$ cat config.mk
export PLATFORM = asap7
export DESIGN_NAME = edge_detector_mc
export DESIGN_NICKNAME = d
export VERILOG_FILES = /design/src/rtl/edge_detector_mc.sv
export SDC_FILE = /design/constraint.sdc
export NUM_CORES = 1
export LEC_CHECK = 0
export CORE_MARGIN = 1
export CORE_UTILIZATION = 60
export CORNER = BC
export DETAILED_ROUTE_END_ITERATION = 6
export DONT_BUFFER_PORTS = 1
export GPL_ROUTABILITY_DRIVEN = 1
export MAX_ROUTING_LAYER = M5
export PLACE_DENSITY = 0.78
export SYNTH_ARGS = -nofsm -noshare
export SYNTH_HDL_FRONTEND = slang
export SYNTH_SLANG_ARGS = --single-unit
$ cat constraint.sdc
# times in ps, capacitances in fF
create_clock -name iClk -period 258 [get_ports iClk]
set_input_delay 25.8 -clock iClk [delete_from_list [all_inputs] [get_ports iClk]]
set_output_delay 25.8 -clock iClk [all_outputs]
set_load 10 [all_outputs]
$ cat src/rtl/edge_detector_mc.sv
// Multi-channel hit edge detector: synchroniser, glitch filter, rise/fall pulses,
// mode-gated events, saturating per-channel counters and a coarse-time capture with ack.
module edge_detector_mc #(
  parameter int unsigned NCH         = 4,
  parameter int unsigned SYNC_STAGES = 2,
  parameter int unsigned FILT_LEN    = 2,
  parameter int unsigned CNT_W       = 8,
  parameter int unsigned TS_W        = 16
) (
  input  logic                 iClk,
  input  logic                 iRst,
  input  logic [NCH-1:0]       iHit,
  input  logic [1:0]           iMode,
  input  logic                 iClear,
  input  logic                 iAck,
  output logic [NCH-1:0]       oRise,
  output logic [NCH-1:0]       oFall,
  output logic [NCH-1:0]       oEvent,
  output logic [NCH*CNT_W-1:0] oCount,
  output logic                 oStampValid,
  output logic [TS_W-1:0]      oStamp,
  output logic [NCH-1:0]       oStampMask,
  output logic                 oOverflow
);

  localparam int unsigned WARM   = SYNC_STAGES + FILT_LEN;
  localparam int unsigned WARM_W = $clog2(WARM + 1);
  localparam int unsigned FCNT_W = $clog2(FILT_LEN + 1);

  logic [SYNC_STAGES-1:0][NCH-1:0] r_sync;
  logic [WARM_W-1:0]               r_warm;
  logic [NCH-1:0]                  r_flt;
  logic [NCH-1:0]                  r_flt_d;
  logic [FCNT_W-1:0]               r_fcnt [NCH];
  logic [NCH-1:0]                  r_rise;
  logic [NCH-1:0]                  r_fall;
  logic [NCH-1:0][CNT_W-1:0]       r_count;
  logic [TS_W-1:0]                 r_ts;
  logic                            r_valid;
  logic [TS_W-1:0]                 r_stamp;
  logic [NCH-1:0]                  r_mask;
  logic                            r_ovf;

  logic [NCH-1:0] w_lvl;
  logic           w_warm_done;
  logic [NCH-1:0] w_event;
  logic           w_any_ev;

  assign w_lvl       = r_sync[SYNC_STAGES-1];
  assign w_warm_done = (r_warm == WARM_W'(WARM));
  assign w_event     = (r_rise & {NCH{iMode[0]}}) | (r_fall & {NCH{iMode[1]}});
  assign w_any_ev    = |w_event;

  // Synchroniser chain and warm-up counter
  always_ff @(posedge iClk) begin
    if (iRst) begin
      r_sync <= '0;
      r_warm <= '0;
    end else begin
      r_sync <= {r_sync[SYNC_STAGES-2:0], iHit};
      if (!w_warm_done) r_warm <= r_warm + WARM_W'(1);
    end
  end

  // Filter: during warm-up track the line directly so a static level gives no edge
  always_ff @(posedge iClk) begin
    if (iRst) begin
      r_flt   <= '0;
      r_flt_d <= '0;
      for (int unsigned i = 0; i < NCH; i++) r_fcnt[i] <= '0;
    end else if (!w_warm_done) begin
      r_flt   <= w_lvl;
      r_flt_d <= w_lvl;
      for (int unsigned i = 0; i < NCH; i++) r_fcnt[i] <= '0;
    end else begin
      r_flt_d <= r_flt;
      for (int unsigned i = 0; i < NCH; i++) begin
        if (w_lvl[i] != r_flt[i]) begin
          if (r_fcnt[i] == FCNT_W'(FILT_LEN - 1)) begin
            r_flt[i]  <= w_lvl[i];
            r_fcnt[i] <= '0;
          end else begin
            r_fcnt[i] <= r_fcnt[i] + FCNT_W'(1);
          end
        end else begin
          r_fcnt[i] <= '0;
        end
      end
    end
  end

  // Registered edge pulses
  always_ff @(posedge iClk) begin
    if (iRst || !w_warm_done) begin
      r_rise <= '0;
      r_fall <= '0;
    end else begin
      r_rise <= r_flt & ~r_flt_d;
      r_fall <= ~r_flt & r_flt_d;
    end
  end

  // Saturating event counters; clear wins over increment
  always_ff @(posedge iClk) begin
    if (iRst || iClear) begin
      r_count <= '0;
    end else begin
      for (int unsigned i = 0; i < NCH; i++)
        if (w_event[i] && (r_count[i] != {CNT_W{1'b1}})) r_count[i] <= r_count[i] + CNT_W'(1);
    end
  end

  always_ff @(posedge iClk) begin
    if (iRst) r_ts <= '0;
    else      r_ts <= r_ts + TS_W'(1);
  end

  // Stamp capture/hold; an ack frees the slot for an event in the same cycle
  always_ff @(posedge iClk) begin
    if (iRst) begin
      r_valid <= 1'b0;
      r_stamp <= '0;
      r_mask  <= '0;
      r_ovf   <= 1'b0;
    end else begin
      if (w_any_ev && (!r_valid || iAck)) begin
        r_valid <= 1'b1;
        r_stamp <= r_ts;
        r_mask  <= w_event;
      end else if (r_valid && iAck) begin
        r_valid <= 1'b0;
      end
      if (iClear)                              r_ovf <= 1'b0;
      else if (w_any_ev && r_valid && !iAck)   r_ovf <= 1'b1;
    end
  end

  assign oRise       = r_rise;
  assign oFall       = r_fall;
  assign oEvent      = w_event;
  assign oCount      = r_count;
  assign oStampValid = r_valid;
  assign oStamp      = r_stamp;
  assign oStampMask  = r_mask;
  assign oOverflow   = r_ovf;

endmodule

==> results.txt, run 1 <==
Final Cycle Share: 0.889
most frequent cells in the layout: 105 x DFFHQNx1, 82 x INVx1, 37 x AND3x1
Post-Syn Nets: 473
RSZ-0062 raised after global routing: no
Initial DRC Count: 99
Net Sw Power: 271 uW
chip height: 12.3 um
Tightest Pin Transition: 133 ps
Avg WL per Cell: 1.76 um
Die ar.: 150 um2
Buf/Inv on CP: 0
vias in the first global route: 3741
CP Depth: 5
Clock transition at path regs: 43 ps
CP Class: reg2reg
Critical Path End Type: flip-flop
Seq pwr share: 0.577
largest net degree at the start of global routing: 37
Max-Cap Viols: 0
M3 Resource Use GR: 0.173
XOR/XNOR Fraction of Synth Area: 0.0457
diode count: 0
RR Endpoint: r_ts[15]
Die Wd: 12.3 um
post-placement cell area: 65.4 um2
DRC errors left: 0
routing usage on M4: 0.0254
clock share of power: 0.371
FF+latch count, synth: 105
Finish-stage setup viols: 0
most used routing layer: M2
Design Area, Final: 69.8 um2
r2r worst-path depth: 5
switch share: 0.248
CTS sink count: 105
hold crit path type: in2reg
VDD IR-drop max: 7.62 mV
via-per-instance ratio: 6.70
Routed Antenna Nets: 0
Slew Viols, Final: 0
clock skew: 6.40 ps
combinational family with the most area after synthesis: simple AND/OR/NAND/NOR gates
final-report hold violation count: 0
Worst Setup Start Kind: flip-flop
Worst setup startpoint: r_ts[1]
delay-heaviest family, CP: simple AND/OR/NAND/NOR gates
Tmin final: 229 ps
share of layout cells above drive strength 1: 0.305
drt pass-1 iters: 3
adder-cell area share of the yosys netlist: 0
Area Growth Syn to Fin: 10.4%
status: complete, no violations
Worst EP required: 302 ps
Final nets: 507
Pwr per Cell Area: 15700 nW/um2
fmax: 4.36 GHz
root buffer cell: BUFx2
area of the core: 102 um2
num ports: 76
TritonCTS buffer count: 9
GRT Total Usage: 0.109
row cnt: 37
post-CTS setup buffer count: 0
hold_ws: 2.99 ps
synthesized area per cell: 0.137 um2
TNS Setup: 0 ps
Congestion Overflow GR: 0
max incr delay on CP: 56 ps
final wirelength: 1010 um
internal power: 822 uW
DP HPWL: 724 um
simple-gate share of the synthesized area: 0.228
Post-Syn Area: 63.2 um2
post-synthesis sequential area ratio: 0.484
first-pass GRT wire length: 1650 um
vias: 3860
worst-path fanout max: 6
CTS Buffer Depth: 2
htree depth: 3
CTS tree: done
fin cells: 576
Critical Path Slowest Stage Cell: DFFHQNx1
dpl cells: 535
Synth Warn #: 1
Gate power share: 0.051
post-synthesis compound-gate area fraction: 0.163
CP Cell Sequence: OR5x2 > OR3x2 > OR5x1 > XOR2x2 > AND2x4
most common cell after layout, fill and taps aside: DFFHQNx1
fin util: 0.684
post-CTS sizing: 0
FILL cells: 521
RePlAce Congestion: 0.553
IO buf count: 0
Initial Utilization: 0.620
post-synthesis cell count: 463
M2 usage: 0.176
Netlist cell types: 31
end of the critical path: r_ts[15]
reg-to-reg slack, setup: 29 ps
R2R Path Start: r_ts[1]
Skew-Pair Late Insertion Delay: 54 ps
Slew HR: 0.585
CP arrival: 274 ps
Leakage: 0.0431 uW
==> final cells by class <==
class / instances / area (um2) / share of cell area
flip-flops and latches: 105 / 30.6 / 0.439
multi-input cells: 257 / 27.6 / 0.395
inverters: 82 / 3.59 / 0.0514
repair buffers: 42 / 3.31 / 0.0474
well taps: 74 / 2.16 / 0.0309
clock buffers: 11 / 1.53 / 0.0219
clock inverters: 5 / 0.991 / 0.0142
==> worst min path at each step <==
stage	depth (start not counted)	start	endpoint	slack, ps
2_1_floorplan	1	iHit[0]	r_sync[0]	28
6_report	3	iRst	oRise[0]	3
5_1_grt	2	iRst	oStamp[3]	0.5
3_3_place_gp	1	iRst	oStamp[13]	23
4_1_cts	3	iMode[1]	oCount[12]	0.4
3_5_place_dp	1	iRst	oStamp[14]	23
==> worst reg2reg max path: stages (launching register included) <==
cell	delay, ps
DFFHQNx1	56
OR5x2	50
OR3x2	34
OR5x1	39
XOR2x2	27
AND2x4	13
==> cells by family after synthesis <==
logic type      Yosys count
xor+xnor                 18
simple gates            156
compound gates           83
flops                   105
buf+inv                 101
==> state kept, by name, indices dropped and copies added (netlist names) <==
signal / count
oOverflow: 1
oStampMask: 4
r_ts: 16
oRise: 4
r_flt: 4
r_sync: 4
oFall: 4
r_fcnt: 8
oStamp: 16
oStampValid: 1
oCount: 32
r_warm: 3
r_flt_d: 4
w_lvl: 4
==> Yosys cell counts, drive strengths merged <==
| master | number | area share |
|---|---|---|
| DFFHQN | 105 | 0.48 |
| INV | 82 | 0.057 |
| AND3 | 37 | 0.051 |
| AND2 | 26 | 0.037 |
| NAND2 | 22 | 0.030 |
| OA21 | 21 | 0.034 |
| OR3 | 20 | 0.029 |
| BUF | 19 | 0.022 |
| AOI211 | 17 | 0.047 |
| OR4 | 17 | 0.028 |
| NOR2 | 16 | 0.022 |
| OA211 | 15 | 0.028 |
| OAI21 | 13 | 0.024 |
| OR2 | 10 | 0.015 |
| XOR2 | 10 | 0.025 |
| XNOR2 | 8 | 0.020 |
| AO21 | 7 | 0.0097 |
| AOI22 | 4 | 0.0092 |
| AND4 | 3 | 0.0048 |
| AO32 | 3 | 0.0055 |
| AOI21 | 3 | 0.0055 |
| OR5 | 3 | 0.0058 |
| NAND3 | 1 | 0.0025 |
| NOR3 | 1 | 0.0025 |
==> power by group through the flow <==
stage                     Combinational (uW)  Clock [uW]  Sequential, uW
after floorplan                         47.0           0             654
after global placement                  44.3           0             654
after detailed placement                44.9           0             654
after CTS                               54.5         409             631
after global routing                    58.7         427             633
final                                   56.1         406             631
==> through the flow <==
step / setup WS [ps] / total power [uW]
after floorplan: 32.5 / 701
after global placement: 37.1 / 698
after detailed placement: 34.0 / 699
after CTS: 30.5 / 1090
after global routing: 24.1 / 1120
final: 28.5 / 1090
==> layer usage <==
metal / wire, um / share of wire / vias to the layer above
M1: - / - / 1592
M2: 390 / 0.39 / 2065
M3: 506 / 0.50 / 153
M4: 68 / 0.067 / 50
M5: 46 / 0.045 / 0
M6: 0 / 0 / 0
M7: 0 / 0 / -
==> what timing repair did <==
| action | in CTS | in global routing |
|---|---|---|
| endpoints found under the hold margin | 31 | 5 |
| endpoints found under the setup margin | 0 | 0 |
| hold buffers | 20 | 5 |
No activity file was read; power rests on OpenSTA's default activity.
==> run 2: changes to the inputs <==
Settings changed: CORE_UTILIZATION 60 to 50, PLACE_DENSITY 0.78 to 0.68.
==> run 2 against run 1 <==
Total power decreased by 5.2%. Clock skew decreased by 3.3 ps. Clock power decreased by 13%. Highest routed layer unchanged. Sequential power about the same. Non-clock buffer count decreased by 8. Largest cell class unchanged. Setup slack improved by 8.6 ps. Worst hold slack improved by 0.62 ps. Via count decreased by 0.39%. Wire length increased by 1.2%. Cell count decreased by 0.17%. Combinational power decreased by 3%. First-iteration DRC count decreased by 32%.
==> results.txt, run 2 (same netlist as run 1, synthesis figures left out) <==
pre-CTS setup slack: 35.3 ps
CTS sink count: 105
Final Cycle Share: 0.856
Final nets: 499
Finish-stage setup viols: 0
GRT Total Usage: 0.0967
fin worst setup slack: 37.2 ps
Design Area, Final: 68.6 um2
row cnt: 41
hold crit path type: in2reg
Initial DRC Count: 67
Max-Cap Viols: 0
Leakage: 0.0422 uW
Routed Antenna Nets: 0
vias in the first global route: 3724
clock skew: 3.11 ps
Avg WL per Cell: 1.78 um
Pwr per Cell Area: 15100 nW/um2
TNS Setup: 0 ps
Initial Utilization: 0.511
most frequent cells in the layout: 105 x DFFHQNx1, 82 x INVx1, 37 x AND3x1
largest net degree at the start of global routing: 37
RR Endpoint: r_ts[15]
chip height: 13.2 um
num ports: 76
CTS Buffer Depth: 2
hold path startpoint: iMode[0]
Critical Path End Type: flip-flop
CP arrival: 263 ps
WHS Path Cells: 3
Multi-input gate area: 27.6 um2
CP Class: reg2reg
RePlAce Congestion: 0.531
htree depth: 3
Die Wd: 13.2 um
final-report hold violation count: 0
TritonCTS buffer count: 9
DP HPWL: 733 um
register area: 30.6 um2
VDD IR-drop max: 10.6 mV
R2R Path Start: r_ts[1]
Skew-Pair Late Insertion Delay: 49 ps
status: complete, no violations
Largest register FFs: 32
Die ar.: 175 um2
fin util: 0.555
vias: 3845
Congestion Overflow GR: 0
reg-to-reg slack, setup: 37 ps
post-placement cell area: 65.5 um2
first-pass GRT wire length: 1700 um
IO buf count: 0
via-per-instance ratio: 6.69
final wirelength: 1020 um
Slew Viols, Final: 0
Area Growth Syn to Fin: 8.60%
most common cell after layout, fill and taps aside: DFFHQNx1
FILL cells: 639
WHS Endpoint: oCount[12]
share of layout cells above drive strength 1: 0.292
RSZ-0062 raised after global routing: no
Tightest Pin Transition: 139 ps
Tmin final: 221 ps
diode count: 0
root buffer cell: BUFx4
fmax: 4.53 GHz
DRC errors left: 0
area of the core: 124 um2
post-CTS sizing: 0
worst-path fanout max: 6
drt pass-1 iters: 4
CTS tree: done
Slew HR: 0.567
Worst EP required: 300 ps
Clock transition at path regs: 22 ps
Worst Setup Start Kind: flip-flop
r2r worst-path depth: 5
==> run 2: cell count changes in the layout (fill, tap and decap cells not counted), sizes merged <==
cell	before	now
BUF	53	48
INV	85	83
CKINVDC	2	0
==> run 2: timing repair <==
| item | CTS | global route |
|---|---|---|
| hold buffers | 19 | 0 |
| endpoints found under the hold margin | 30 | 0 |
| setup buffers | 0 | 0 |
==> run 2: metrics by stage <==
| stage | hold WS (ps) | std cells | total power, uW |
|---|---|---|---|
| floorplan | 28.0 | 463 | 701 |
| global placement | 22.5 | 541 | 699 |
| detailed placement | 22.4 | 541 | 699 |
| CTS | 2.98 | 575 | 1040 |
| global route | 3.57 | 575 | 1060 |
| finish | 3.62 | 575 | 1040 |
==> run 2: area by class of cell <==
| type | count | share of cell area |
|---|---|---|
| timing repair buffer | 34 | 0.0393 |
| tap | 82 | 0.0348 |
| clock inverter | 1 | 0.00106 |
| sequential | 105 | 0.446 |
| clock buffer | 14 | 0.0246 |
| multi-input combinational | 257 | 0.402 |
| inverter | 82 | 0.0523 |
==> run 2: worst max-delay path, cell delays in order (launching register included) <==
cell and delay, ps:
DFFHQNx1 51, OR5x2 49, OR3x2 34, OR5x1 38, XOR2x2 27, AND2x4 13
==> run 2: per-layer routing <==
layer  track usage  routed length (um)  up-vias
M3           0.152                 512      167
M7               -                   0        -
M2           0.154                 396     2057
M4          0.0317                  79       46
M5          0.0249                  36        0
M6               -                   0        0
M1               -                   -     1575
==> run 2: how the worst max path moves through the flow <==
| stage | start | to | slack, ps | depth (start not counted) |
|---|---|---|---|---|
| global route | r_ts[1] | r_ts[15] | 32 | 5 |
| detailed placement | r_ts[1] | r_ts[15] | 35 | 5 |
| global placement | r_ts[1] | r_ts[15] | 37 | 5 |
| floorplan | oFall[1] | oCount[10] | 32 | 6 |
| CTS | r_ts[1] | r_ts[15] | 38 | 5 |
| finish | r_ts[1] | r_ts[15] | 37 | 5 |
==> run 2: power by group <==
| group | internal, uW | switching [uW] | total, uW |
|---|---|---|---|
| Sequential | 621 | 8.45 | 629 |
| Clock | 161 | 191 | 353 |
| Combinational | 25.1 | 29.0 | 54.2 |
==> run 3: changes to the inputs <==
Settings changed: PLACE_DENSITY 0.68 to 0.7.
Clock period 258 ps to 195 ps, I/O delays scaled along.
==> run 3 against run 2 <==
Non-clock buffer count rose by 48. Setup slack got worse by 34 ps. Worst hold slack worse by 1.7 ps. Via count rose by 5.1%. Sequential share of layout area fell by 3.1 points. Combinational power increased by 44%. Utilization increased by 4.2 points. Sequential power rose by 32%. Wire length grew 5.3%. Highest routed layer unchanged.
==> results.txt, run 3 (same netlist as run 1, synthesis figures left out) <==
Skew-Pair Late Insertion Delay: 50 ps
Worst Setup Start Kind: flip-flop
Die ar.: 175 um2
CP arrival: 233 ps
Slew HR: 0.661
via-per-instance ratio: 6.48
area of the core: 124 um2
M3 WL post-DR: 543 um
Tightest Pin Transition: 108 ps
num ports: 76
status: complete, no violations
Die Wd: 13.2 um
Pwr per Cell Area: 19500 nW/um2
IO buf count: 0
fin util: 0.597
Worst EP required: 236 ps
M2 wire length: 422 um
WHS Path Cells: 3
most common cell after layout, fill and taps aside: DFFHQNx1
routing usage on M4: 0.0234
Congestion Overflow GR: 0
Finish-stage setup viols: 0
CP Class: reg2reg
r2r worst-path depth: 6
Final Cycle Share: 0.985
final-report hold violation count: 0
Leakage: 0.0495 uW
RSZ-0062 raised after global routing: yes
most used routing layer: M2
Clock transition at path regs: 23 ps
row cnt: 41
Final nets: 547
final wirelength: 1080 um
share of layout cells above drive strength 1: 0.378
hold_ws: 1.90 ps
TritonCTS buffer count: 9
M3 Resource Use GR: 0.157
M4 WL: 62 um
worst-path fanout max: 5
Tmin final: 192 ps
DP HPWL: 797 um
hold path startpoint: iRst
DRC errors left: 0
Slew Viols, Final: 0
root buffer cell: BUFx4
R2R Path Start: r_ts[3]
reg-to-reg slack, setup: 3 ps
post-placement cell area: 69.5 um2
Largest register FFs: 32
total power: 1440 uW
diode count: 0
Initial Utilization: 0.511
VDD IR-drop max: 8.93 mV
chip height: 13.2 um
pre-CTS setup slack: -3.98 ps
CTS tree: done
Routed Antenna Nets: 0
Area Growth Syn to Fin: 16.8%
Initial DRC Count: 79
most frequent cells in the layout: 104 x DFFHQNx1, 71 x INVx1, 56 x BUFx3
Max-Cap Viols: 0
M2 usage: 0.160
fmax: 5.21 GHz
htree depth: 3
WHS Endpoint: r_fcnt[0][0]
Critical Path End Type: flip-flop
RePlAce Congestion: 0.539
RR Endpoint: r_ts[14]
Design Area, Final: 73.8 um2
drt pass-1 iters: 4
Avg WL per Cell: 1.73 um
largest net degree at the start of global routing: 37
first-pass GRT wire length: 1770 um
vias in the first global route: 3920
hold crit path type: in2reg
CTS sink count: 105
fin worst setup slack: 2.99 ps
clock skew: 4.14 ps
CTS Buffer Depth: 2
vias: 4041
GRT Total Usage: 0.0997
## run 3: cell types whose count changed in the layout (fill, tap and decap cells not counted)
cell | previous run | this run
CKINVDCx5p33 | 0 | 1
BUFx6f | 0 | 4
DFFHQNx1 | 105 | 104
BUFx12 | 2 | 1
DFFHQNx2 | 0 | 1
INVx1 | 82 | 71
BUFx24 | 0 | 1
INVx6 | 0 | 1
INVx3 | 1 | 6
BUFx3 | 15 | 56
BUFx2 | 20 | 22
INVx2 | 0 | 6
## run 3: final cells by class
type,instances,area (um2)
Timing Repair Buffer,82,7.09
Tap cell,82,2.39
Clock buffer,13,1.82
Clock inverter,3,0.510
Multi-Input combinational cell,257,27.6
Sequential cell,105,30.6
Fill cell,623,49.9
Inverter,82,3.82
## run 3: layer usage
metal  vias up  part of all wire
M5           0             0.046
M6           0                 0
M2        2158              0.39
M7           -                 0
M1        1672                 -
M3         156              0.50
M4          55             0.058
## run 3: power by group
part	internal (uW)	switching [uW]	total (uW)
logic	36.9	41.1	78.0
clock network	251	279	530
registers	821	9.71	831
total	1110	330	1440
## run 3: worst max-delay path by stage
| stage | startpoint | endpoint | slack [ps] | depth (start not counted) |
|---|---|---|---|---|
| floorplan | r_ts[0] | r_ts[15] | -18 | 5 |
| global placement | r_ts[0] | r_ts[15] | -1 | 5 |
| detailed placement | r_ts[0] | r_ts[15] | -4 | 5 |
| CTS | r_ts[3] | r_ts[15] | 0.1 | 5 |
| global route | r_ts[3] | r_ts[14] | -3 | 6 |
| finish | r_ts[3] | r_ts[14] | 3 | 6 |
## run 3: what timing repair did
item                                   in CTS  in global routing
setup buffers                               1                  1
hold buffers                               19                  3
endpoints found under the hold margin      30                  3
setup endpoints to repair                   1                  6
resized for setup                           0                  8
pin swaps                                   4                  2
## run 3: worst max-delay path, cell delays in order (launching register included)
cell and delay (ps):
DFFHQNx1 41, OR5x2 41, OR3x2 27, BUFx6f 15, OR4x2 33, NAND2x1 9
AND3x1 18
## run 3: per-stage QoR
stage	setup TNS, ps	std cells
finish	0	624
global route	-2.68	624
CTS	0	620
detailed placement	-3.98	584
global placement	-1.28	584
floorplan	-37.3	463
